[config.mk]
export PLATFORM = ihp-sg13g2
export DESIGN_NAME = johnson_phase_tracker
export DESIGN_NICKNAME = d
export VERILOG_FILES = /design/src/rtl/johnson_phase_tracker.sv
export SDC_FILE = /design/constraint.sdc
export NUM_CORES = 1
export LEC_CHECK = 0
export BUFFER_PORTS_ARGS = -buffer_cell sg13g2_buf_2
export CAP_MARGIN = 15
export CORE_MARGIN = 20
export CORE_UTILIZATION = 57
export DETAILED_ROUTE_END_ITERATION = 16
export PLACE_DENSITY = 0.8
export SLEW_MARGIN = 20
export SYNTH_ARGS = -nofsm -noshare
export SYNTH_HDL_FRONTEND = slang
export SYNTH_SLANG_ARGS = --single-unit
[constraint.sdc]
create_clock -name clk -period 3.6 [get_ports clk]
set_clock_uncertainty 0.05 [all_clocks]
set_input_delay 0.36 -clock clk [delete_from_list [all_inputs] [get_ports clk]]
set_output_delay 0.36 -clock clk [all_outputs]
set_load 0.02 [all_outputs]
[src/rtl/johnson_phase_tracker.sv]
// Johnson code phase tracker: decodes each sampled code word to a phase index,
// checks phase-to-phase succession, and tracks lock with error reporting.
module johnson_phase_tracker #(
    parameter  int WIDTH      = 32,
    parameter  int LOCK_COUNT = 4,
    parameter  int MISS_LIMIT = 2,
    parameter  int ERRCNT_W   = 16,
    localparam int PW         = $clog2(2 * WIDTH)
) (
    input  logic                clk,
    input  logic                reset,
    input  logic [WIDTH-1:0]    code_in,
    input  logic                code_valid,
    output logic [PW-1:0]       phase,
    output logic                phase_valid,
    output logic                wrap,
    output logic                locked,
    output logic                err,
    output logic [ERRCNT_W-1:0] err_count,
    input  logic                clr_err
);

    typedef enum logic [1:0] {
        IDLE    = 2'd0,
        ACQUIRE = 2'd1,
        LOCKED  = 2'd2
    } state_t;

    localparam logic [WIDTH-1:0]    ONE_W      = {{(WIDTH-1){1'b0}}, 1'b1};
    localparam logic [PW-1:0]       ONE_PW     = {{(PW-1){1'b0}}, 1'b1};
    localparam logic [PW-1:0]       LAST_PHASE = PW'(2 * WIDTH - 1);
    localparam logic [PW-1:0]       WIDTH_PW   = PW'(WIDTH);
    localparam logic [ERRCNT_W-1:0] ONE_ERR    = {{(ERRCNT_W-1){1'b0}}, 1'b1};
    localparam logic [7:0]          LOCK_CNT8  = 8'(LOCK_COUNT);
    localparam logic [7:0]          MISS_LIM8  = 8'(MISS_LIMIT);

    state_t                state_q;
    logic [PW-1:0]         phase_q;
    logic                  phaseValid_q;
    logic                  wrap_q;
    logic                  locked_q;
    logic                  err_q;
    logic [ERRCNT_W-1:0]   errCount_q;
    logic [ERRCNT_W-1:0]   errCount_d;
    logic [7:0]            good_q;
    logic [7:0]            miss_q;

    logic [PW-1:0]         onesCnt;
    logic [PW-1:0]         zerosCnt;
    logic                  lowOnes;
    logic                  highOnes;
    logic                  isLegal;
    logic [PW-1:0]         decPhase;
    logic [PW-1:0]         succPhase;
    logic                  isFirst;
    logic                  isHold;
    logic                  isStep;
    logic                  isJump;
    logic                  isErr;
    logic [7:0]            goodNext;
    logic [7:0]            missNext;

    // A legal word is either 0..01..1 (c & (c+1) == 0) or 1..10..0 (same test on ~c).
    always_comb begin
        onesCnt  = '0;
        zerosCnt = '0;
        for (int i = 0; i < WIDTH; i++) begin
            onesCnt  = onesCnt  + PW'(code_in[i]);
            zerosCnt = zerosCnt + PW'(!code_in[i]);
        end
    end

    assign lowOnes   = ((code_in & (code_in + ONE_W)) == '0);
    assign highOnes  = ((~code_in & (~code_in + ONE_W)) == '0);
    assign isLegal   = lowOnes | highOnes;
    assign decPhase  = lowOnes ? onesCnt : (WIDTH_PW + zerosCnt);
    assign succPhase = (phase_q == LAST_PHASE) ? '0 : (phase_q + ONE_PW);

    assign isFirst  = isLegal && (state_q == IDLE);
    assign isHold   = isLegal && !isFirst && phaseValid_q && (decPhase == phase_q);
    assign isStep   = isLegal && !isFirst && !isHold && (decPhase == succPhase);
    assign isJump   = isLegal && !isFirst && !isHold && !isStep;
    assign isErr    = code_valid && (!isLegal || isJump);
    assign goodNext = good_q + 8'd1;
    assign missNext = miss_q + 8'd1;

    // A clear coinciding with a new error leaves exactly that one error counted.
    always_comb begin
        errCount_d = errCount_q;
        if (clr_err) begin
            errCount_d = isErr ? ONE_ERR : '0;
        end else if (isErr && (errCount_q != '1)) begin
            errCount_d = errCount_q + ONE_ERR;
        end
    end

    always_ff @(posedge clk) begin
        if (reset) begin
            state_q      <= IDLE;
            phase_q      <= '0;
            phaseValid_q <= 1'b0;
            wrap_q       <= 1'b0;
            locked_q     <= 1'b0;
            err_q        <= 1'b0;
            errCount_q   <= '0;
            good_q       <= '0;
            miss_q       <= '0;
        end else begin
            wrap_q     <= 1'b0;
            err_q      <= isErr;
            errCount_q <= errCount_d;
            if (code_valid) begin
                if (isLegal) begin
                    phase_q      <= decPhase;
                    phaseValid_q <= 1'b1;
                end else begin
                    phaseValid_q <= 1'b0;
                end
                wrap_q <= isStep && (phase_q == LAST_PHASE);

                case (state_q)
                    IDLE: begin
                        if (isFirst) begin
                            state_q <= ACQUIRE;
                            good_q  <= '0;
                        end
                    end
                    ACQUIRE: begin
                        if (!isLegal) begin
                            state_q <= IDLE;
                            good_q  <= '0;
                        end else if (isJump) begin
                            good_q <= '0;
                        end else if (isStep) begin
                            good_q <= goodNext;
                            if (goodNext == LOCK_CNT8) begin
                                state_q  <= LOCKED;
                                locked_q <= 1'b1;
                                miss_q   <= '0;
                            end
                        end
                    end
                    LOCKED: begin
                        if (isStep) begin
                            miss_q <= '0;
                        end else if (isJump || !isLegal) begin
                            if (missNext == MISS_LIM8) begin
                                state_q  <= isJump ? ACQUIRE : IDLE;
                                locked_q <= 1'b0;
                                good_q   <= '0;
                                miss_q   <= '0;
                            end else begin
                                miss_q <= missNext;
                            end
                        end
                    end
                    default: begin
                        state_q <= IDLE;
                    end
                endcase
            end
        end
    end

    assign phase       = phase_q;
    assign phase_valid = phaseValid_q;
    assign wrap        = wrap_q;
    assign locked      = locked_q;
    assign err         = err_q;
    assign err_count   = errCount_q;

endmodule
==> qor.csv, run 1 <==
metric,value,unit
crit-path max FO,4,
Die ar.,0.0310,sq mm
post-synthesis sequential area ratio,20.5,%
first-iteration detailed-routing DRC count,459,
routed length on Metal4,1.55,mm
Tap Cells,0,
hold buffers post-CTS,0,
"Core Util, Final",75.9,%
Syn Inst Count,894,
initial core utilization,58.8,%
max-cap viol count,0,
crit-path most repeated cell,buf_1,
simple-gate area share of the yosys netlist,35.6,%
multiplexer area fraction after synthesis,3.29,%
crit path time final,3.82,ns
CP startpoint,code_in[13],
share of cells above drive strength 1,15.4,%
number of global-route vias before repair,6767,
Design Power,3.27,mW
Core Rows,35,
highest clock rate,0.262,GHz
Total GRT Usage,10.3,%
unrepaired setup endpoints after global routing,yes,
complex-gate fraction of the synthesized area,21.7,%
initial antenna violation count,0,
Final Wtd Congestion,0.482,
Post-Syn Area,0.0105,sq mm
main flop type after synthesis,dfrbpq_1,
Yosys top cell by area,dfrbpq_1,
Metal2 wire length,13.3,mm
# setup viols final,35,
Setup crit end,good_q[3],
Stages on worst setup path,28,
Synth top area share,20.5,%
final net count,1256,
setup slack after layout,-0.216,ns
synth cell count leaders,"nor2_1 (92), nand2_1 (80), a21oi_1 (77)",
crit start category,primary input,
Worst Path Buf+Inv,9,
max layer used,Metal5,
max incr delay on CP,0.22,ns
Hold Path Class,flip-flop to flip-flop,
maximum vdd drop,7.94,mV
CTS max path bufs,2,
synthesized area per cell,11.8,sq um
min-delay src,locked,
die width,176,microns
DRC Markers,0,
final hold violations,0,
CP max-delay cell,a221oi_1,
ANT cells,0,
post-synthesis cell type count,37,
most common cell in the netlist,nor2_1,
CTS Buf Count,9,
failing checks,setup timing,
hold slack,0.274,ns
"Area growth, synth to finish",29.0,%
yosys warns,1,
CTS Root Buffer Type,buf_4,
DP HPWL,19.2,mm
Worst Tran Pin Value,0.316,ns
Core ar.,0.0179,sq mm
reg2reg path depth,13,
register bit total from synthesis,44,
largest family of logic cells by synthesized area,simple AND/OR/NAND/NOR gates,
largest net degree at the start of global routing,9,
critical path class,primary input to flip-flop,
worst path required time,3.63,ns
max-fanout violation count,0,
Die Span Y,176,microns
ranking of synthesized cells by area,"dfrbpq_1 (20%), a21oi_1 (6.6%), o21ai_1 (6.5%)",
Ports,62,
drt wl/cell,20.3,microns
fin area,0.0136,sq mm
first-pass GRT wire length,39.0,mm
XOR/XNOR share of the synthesized area,8.82,%
RR Startpoint,err_count[1],
Power Density,241,mW/mm^2
Detail Route Antenna Nets,0,
"Reg clk slew, reported paths",0.05,ns
Crit. End Element,flip-flop,
outcome,"finished, violations left",
via count,7350,
PortBufs,61,
FF-to-FF setup slack,1.45,ns
dpl cell area,0.0127,sq mm
Worst Path Arrival,3.85,ns
via-per-instance ratio,6.01,
Clock Latency Late Sink,0.23,ns
worst r2r dst,err_count[8],
fin. max-slew vios,0,
Worst path top cell family by delay,compound AO/OA/AOI/OAI gates,
Max-slew headroom,87.4,%
CTS tree,built,
# clock sinks,44,
global route overflow,0,
Leakage,346,nW
Tcrit/Tclk final,106,%
Metal3 wire length,9.96,mm
Routed WL,24.8,mm
CTS H-Tree Depth,3,
drt pass-1 iters,5,
through the flow:
step	worst slack [ns]	TNS (ns)	instances
after CTS	0.00432	0	1198
after floorplan	-0.135	-2.63	937
after detailed placement	-0.417	-12.10	1167
final	-0.216	-5.30	1222
after global placement	-0.248	-6.43	1167
after global routing	-0.419	-12.70	1222
kinds of logic after synthesis:
family	count (synthesis)
other	1
AOI/OAI and AO/OA	224
buffers and inverters	136
muxes	18
and+or+nand+nor	407
xor gates and xnor gates	64
DFF	44
cells in the final DEF (no fill, tap or decap), types with 8 or more instances in the layout:
| master | count |
|---|---|
| nand4_1 | 23 |
| o21ai_1 | 76 |
| a221oi_1 | 23 |
| nand3_1 | 39 |
| tiehi | 44 |
| nand3b_1 | 8 |
| and3_1 | 9 |
| nor4_2 | 9 |
| nand2_1 | 77 |
| and2_1 | 24 |
| or2_1 | 18 |
| inv_1 | 50 |
| xor2_1 | 18 |
| nor2_1 | 89 |
| buf_1 | 232 |
| buf_8 | 13 |
| buf_2 | 110 |
| or3_1 | 25 |
| mux2_1 | 17 |
| a22oi_1 | 30 |
| nand2b_1 | 9 |
| xnor2_1 | 46 |
| a21oi_2 | 20 |
| dfrbpq_1 | 44 |
| nor4_1 | 15 |
| a21o_1 | 15 |
| a21oi_1 | 60 |
| buf_4 | 13 |
| nor3_1 | 19 |
| nor2b_1 | 11 |
timing repair:
action,in CTS,in global routing
setup buffers,21,28
pin swaps,39,81
gates resized for setup,24,42
setup endpoints to repair,35,37
registers in the layout, summed over array words and instances (netlist names):
register     flops
err_count       16
err              1
phase            6
state_q          2
good_q           8
locked           1
miss_q           8
wrap             1
phase_valid      1
worst reg2reg max path: cells and delay by family (launching register included):
family          cells  stage delay [ns]
simple gates       11             1.44
buf+inv             1             0.19
compound gates      1             0.06
flops               1             0.27
layout make-up:
class | instances | area [sq um]
multi-input combinational | 713 | 7530
fill | 859 | 4320
timing repair buffer | 362 | 3180
sequential | 44 | 2160
tie | 44 | 319
inverter | 46 | 250
clock buffer | 9 | 131
clock inverter | 4 | 21.8
power by group:
| group | internal [mW] | switching (mW) | total [mW] |
|---|---|---|---|
| clock network | 0.0955 | 0.118 | 0.213 |
| logic | 1.19 | 1.21 | 2.40 |
| registers | 0.660 | 0.00116 | 0.661 |
worst min-delay path by stage:
stage	depth (start not counted)	endpoint
3_5_place_dp	2	locked
6_report	2	locked
5_1_grt	2	locked
2_1_floorplan	2	good_q[2]
3_3_place_gp	2	locked
4_1_cts	2	locked
layer usage:
metal,vias to the layer above,GRT usage [%]
Metal4,4,0.0147
Metal5,-,0
Metal2,3259,27.6
Metal1,3760,-
Metal3,327,15.0
Power figures use the tool's default switching activity.
==> run 2, diff against run 1 <==
REMOVE_ABC_BUFFERS = 1   (was default)
==> run 2 against run 1 <==
  * The flow still finishes with violations (setup timing)
  * Final cell count rose by 4.8%
  * Die area unchanged
  * Count of clock-buffer cells in the layout unchanged
  * Global-route usage decreased by 0.089 points
  * Wire length rose by 17%
  * Core utilization rose by 2.1 points
  * Combinational power is 15% higher
  * Worst setup slack worse by 0.35 ns
==> qor.csv, run 2 (same netlist as run 1, synthesis figures left out) <==
metric,value,unit
Worst Path Arrival,4.21,ns
fin area,0.0140,sq mm
number of global-route vias before repair,6676,
PortBufs,61,
Place WS,-0.378,ns
worst path required time,3.64,ns
Core Rows,35,
CTS max path bufs,2,
Routed WL,29.0,mm
Worst path top cell family by delay,buffers and inverters,
fin. max-slew vios,0,
Tcrit/Tclk final,116,%
maximum vdd drop,7.75,mV
via-per-instance ratio,6.33,
Clock Latency Late Sink,0.23,ns
Worst Path Buf+Inv,21,
crit start category,primary input,
Tap Cells,0,
via count,8105,
Core ar.,0.0179,sq mm
drt pass-1 iters,5,
largest net degree at the start of global routing,9,
# setup viols final,39,
CTS tree,built,
Die ar.,0.0310,sq mm
critical path class,primary input to flip-flop,
Max-slew headroom,81.1,%
final net count,1315,
Ports,62,
global route overflow,0,
max-fanout violation count,0,
Hold Path Class,primary input to flip-flop,
DP HPWL,19.1,mm
max FFs per register,16,
CTS H-Tree Depth,3,
setup slack after layout,-0.562,ns
initial antenna violation count,0,
drt wl/cell,22.6,microns
share of cells above drive strength 1,13.6,%
Detail Route Antenna Nets,0,
"Area growth, synth to finish",32.6,%
dpl cell area,0.0126,sq mm
outcome,"finished, violations left",
"commonest non-fill, non-tap cell in the layout",buf_1,
hold buffers post-CTS,0,
final hold violations,0,
DRC Markers,0,
die width,176,microns
first-iteration detailed-routing DRC count,686,
max-cap viol count,0,
CTS Root Buffer Type,buf_4,
first-pass GRT wire length,38.5,mm
crit path time final,4.16,ns
Worst Tran Pin Value,0.474,ns
highest clock rate,0.240,GHz
Leakage,332,nW
crit-path most repeated cell,buf_1,
CP max-delay cell,or4_1,
initial core utilization,58.8,%
Die Span Y,176,microns
"Reg clk slew, reported paths",0.05,ns
unrepaired setup endpoints after global routing,yes,
max incr delay on CP,0.25,ns
Final Wtd Congestion,0.515,
Power Density,259,mW/mm^2
Total GRT Usage,10.2,%
CTS Buf Count,9,
crit-path max FO,4,
failing checks,setup timing,
most frequent cells in the layout,"buf_1 (300), buf_2 (102), nor2_1 (84)",
ANT cells,0,
Filler cells,802,
# clock sinks,44,
Crit. End Element,flip-flop,
"Core Util, Final",78.0,%
## run 2: power breakdown
group | total, mW | internal (mW) | switching, mW
logic | 2.75 | 1.32 | 1.43
registers | 0.661 | 0.660 | 0.000965
clock network | 0.218 | 0.0955 | 0.122
## run 2: worst paths after layout
| path | from | end | slack (ns) | cells after the start |
|---|---|---|---|---|
| hold reg to reg | locked | locked | 0.27 | 2 |
| setup / recovery | code_in[11] | phase[4] | -0.56 | 36 |
| hold / removal | reset | locked | 0.21 | 2 |
| setup reg to reg | err_count[1] | err_count[4] | 1.35 | 13 |
## run 2: final cells by class
class,instances,area (sq um),share of cell area [%]
clock buffers,9,131,0.935
clock inverters,4,21.8,0.156
inverters,46,250,1.79
multi-input cells,713,7480,53.5
flip-flops and latches,44,2160,15.4
tie cells,44,319,2.29
repair buffers,421,3610,25.9
## run 2: through the flow
step / power, mW / hold slack [ns] / instances / TNS [ns]
global placement: 2.64 / 0.247 / 1166 / -8.63
floorplan: 1.91 / 0.237 / 847 / -20.19
finish: 3.62 / 0.213 / 1281 / -15.39
CTS: 3.00 / 0.201 / 1204 / 0
global route: 3.83 / 0.190 / 1281 / -21.70
detailed placement: 2.70 / 0.250 / 1166 / -11.38
## run 2: layer usage
layer	wire, microns	global-route usage, %	vias up	part of all wire [%]
Metal5	20	0	-	0.069
Metal1	-	-	3886	-
Metal2	14000	27.1	3596	48
Metal3	11100	15.0	617	38
Metal4	3930	0.132	6	14
## run 2: timing repair
| item | in CTS | in global routing |
|---|---|---|
| gates resized for setup | 11 | 56 |
| endpoints found under the setup margin | 33 | 37 |
| pin swaps | 31 | 90 |
| endpoints found under the hold margin | 0 | 0 |
| setup buffers | 25 | 81 |
==> run 3, diff against run 2 <==
CORE_UTILIZATION = 50   (was 57)
PLACE_DENSITY = 0.71   (was 0.8)
==> run 3 against run 2 <==
  * Die area grew 11%
  * Core utilization shrank 9.9 points
  * Largest cell class unchanged
  * Fmax grew 11%
  * Count of clock-buffer cells in the layout is the same
  * The run still ends with setup timing unresolved
  * Largest power group unchanged
==> qor.csv, run 3 (same netlist as run 1, synthesis figures left out) <==
metric,value,unit
Metal2 wire length,12.6,mm
Total GRT Usage,9.27,%
Core ar.,0.0203,sq mm
"Reg clk slew, reported paths",0.03,ns
Worst path top cell family by delay,simple AND/OR/NAND/NOR gates,
max-fanout violation count,0,
first-pass GRT wire length,38.6,mm
maximum vdd drop,7.63,mV
fin. max-slew vios,0,
share of cells above drive strength 1,14.9,%
most frequent cells in the layout,"buf_1 (252), buf_2 (101), nor2_1 (86)",
max-cap viol count,0,
initial antenna violation count,0,
unrepaired setup endpoints after global routing,yes,
setup slack after layout,-0.151,ns
crit-path max FO,8,
Clock Latency Late Sink,0.18,ns
Detail Route Antenna Nets,0,
PortBufs,61,
Crit. End Element,flip-flop,
"commonest non-fill, non-tap cell in the layout",buf_1,
fin area,0.0138,sq mm
critical path class,primary input to flip-flop,
Max-slew headroom,87.5,%
Worst Path Arrival,3.75,ns
number of global-route vias before repair,6745,
area of the multi-input gates,0.00751,sq mm
drt wl/cell,19.5,microns
crit path time final,3.75,ns
initial core utilization,52.0,%
Ports,62,
failing checks,setup timing,
CTS max path bufs,2,
# clock sinks,44,
Leakage,466,nW
ANT cells,0,
Worst Tran Pin Value,0.314,ns
CTS tree,built,
CTS Root Buffer Type,buf_8,
outcome,"finished, violations left",
Routed WL,24.1,mm
max FFs per register,16,
Metal3 wire length,10.2,mm
first-iteration detailed-routing DRC count,515,
Worst Path Buf+Inv,9,
dpl cell area,0.0127,sq mm
final hold violations,0,
Tcrit/Tclk final,104,%
Core Rows,37,
Tap Cells,0,
routed length on Metal4,1.29,mm
Filler cells,1119,
crit start category,primary input,
DRC Markers,0,
CTS Buf Count,9,
die width,185,microns
Hold Path Class,flip-flop to flip-flop,
via count,7155,
"Area growth, synth to finish",31.1,%
# setup viols final,34,
via-per-instance ratio,5.78,
CP max-delay cell,a221oi_1,
largest net degree at the start of global routing,9,
Reg area,0.00216,sq mm
worst path required time,3.60,ns
CTS H-Tree Depth,3,
highest clock rate,0.267,GHz
DP HPWL,18.9,mm
Final Wtd Congestion,0.508,
Power Density,236,mW/mm^2
"Core Util, Final",68.1,%
final net count,1272,
Die ar.,0.0343,sq mm
max incr delay on CP,0.22,ns
Die Span Y,185,microns
drt pass-1 iters,4,
global route overflow,0,
-- run 3: cell count changes in the layout (fill, tap and decap cells not counted), sizes merged --
cell  before  now
buf      430  387
-- run 3: area by class of cell --
cell class	instances	share of cell area (%)
timing repair buffer	378	24.2
multi-input combinational	713	54.4
inverter	46	1.81
clock buffer	9	1.54
sequential	44	15.6
tie	44	2.31
clock inverter	4	0.158
-- run 3: stage by stage --
step	setup TNS [ns]	total power, mW	setup WS [ns]	instances	hold slack [ns]
6_report	-3.43	3.26	-0.151	1238	0.260
5_1_grt	-13.06	3.50	-0.430	1238	0.278
4_1_cts	-0.0337	3.11	-0.0142	1203	0.265
3_5_place_dp	-10.96	2.68	-0.380	1164	0.257
3_3_place_gp	-8.35	2.65	-0.307	1164	0.252
2_1_floorplan	-20.19	1.91	-0.714	847	0.237
-- run 3: timing repair --
item | CTS | global route
setup buffers | 26 | 36
pin swaps | 57 | 67
endpoints found under the hold margin | 0 | 0
gates resized for setup | 32 | 40
endpoints found under the setup margin | 34 | 37
hold buffers | 0 | 0
-- run 3: path summary, 6_finish.rpt --
path / startpoint / to / slack [ns] / cells after the start
worst min-delay path: good_q[2] / good_q[2] / 0.26 / 2
worst max register to register: err_count[1] / err_count[11] / 1.52 / 13
worst min register to register: good_q[2] / good_q[2] / 0.26 / 2
worst max-delay path: code_in[11] / err_count[6] / -0.15 / 28
-- run 3: worst reg2reg max path, stage by stage (launching register included) --
cell and delay [ns]:
dfrbpq_1 0.25, and4_1 0.19, and2_1 0.11, and2_1 0.11, and3_1 0.14, and2_1 0.11, and3_1 0.14, and2_1 0.10
and2_1 0.11, nand3_1 0.19, buf_1 0.19, nand3_1 0.10, o21ai_1 0.09, a21oi_2 0.07
-- run 3: metal layers --
layer,GRT usage (%),part of all wire (%),vias up
Metal5,0,0,-
Metal4,0.251,5.4,0
Metal3,14.2,42,229
Metal2,23.7,52,3129
Metal1,-,-,3797
-- run 3: power breakdown --
group / internal, mW / switching, mW
Sequential: 0.663 / 0.00101
Combinational: 1.15 / 1.12
Clock: 0.187 / 0.133
Total: 2.00 / 1.26
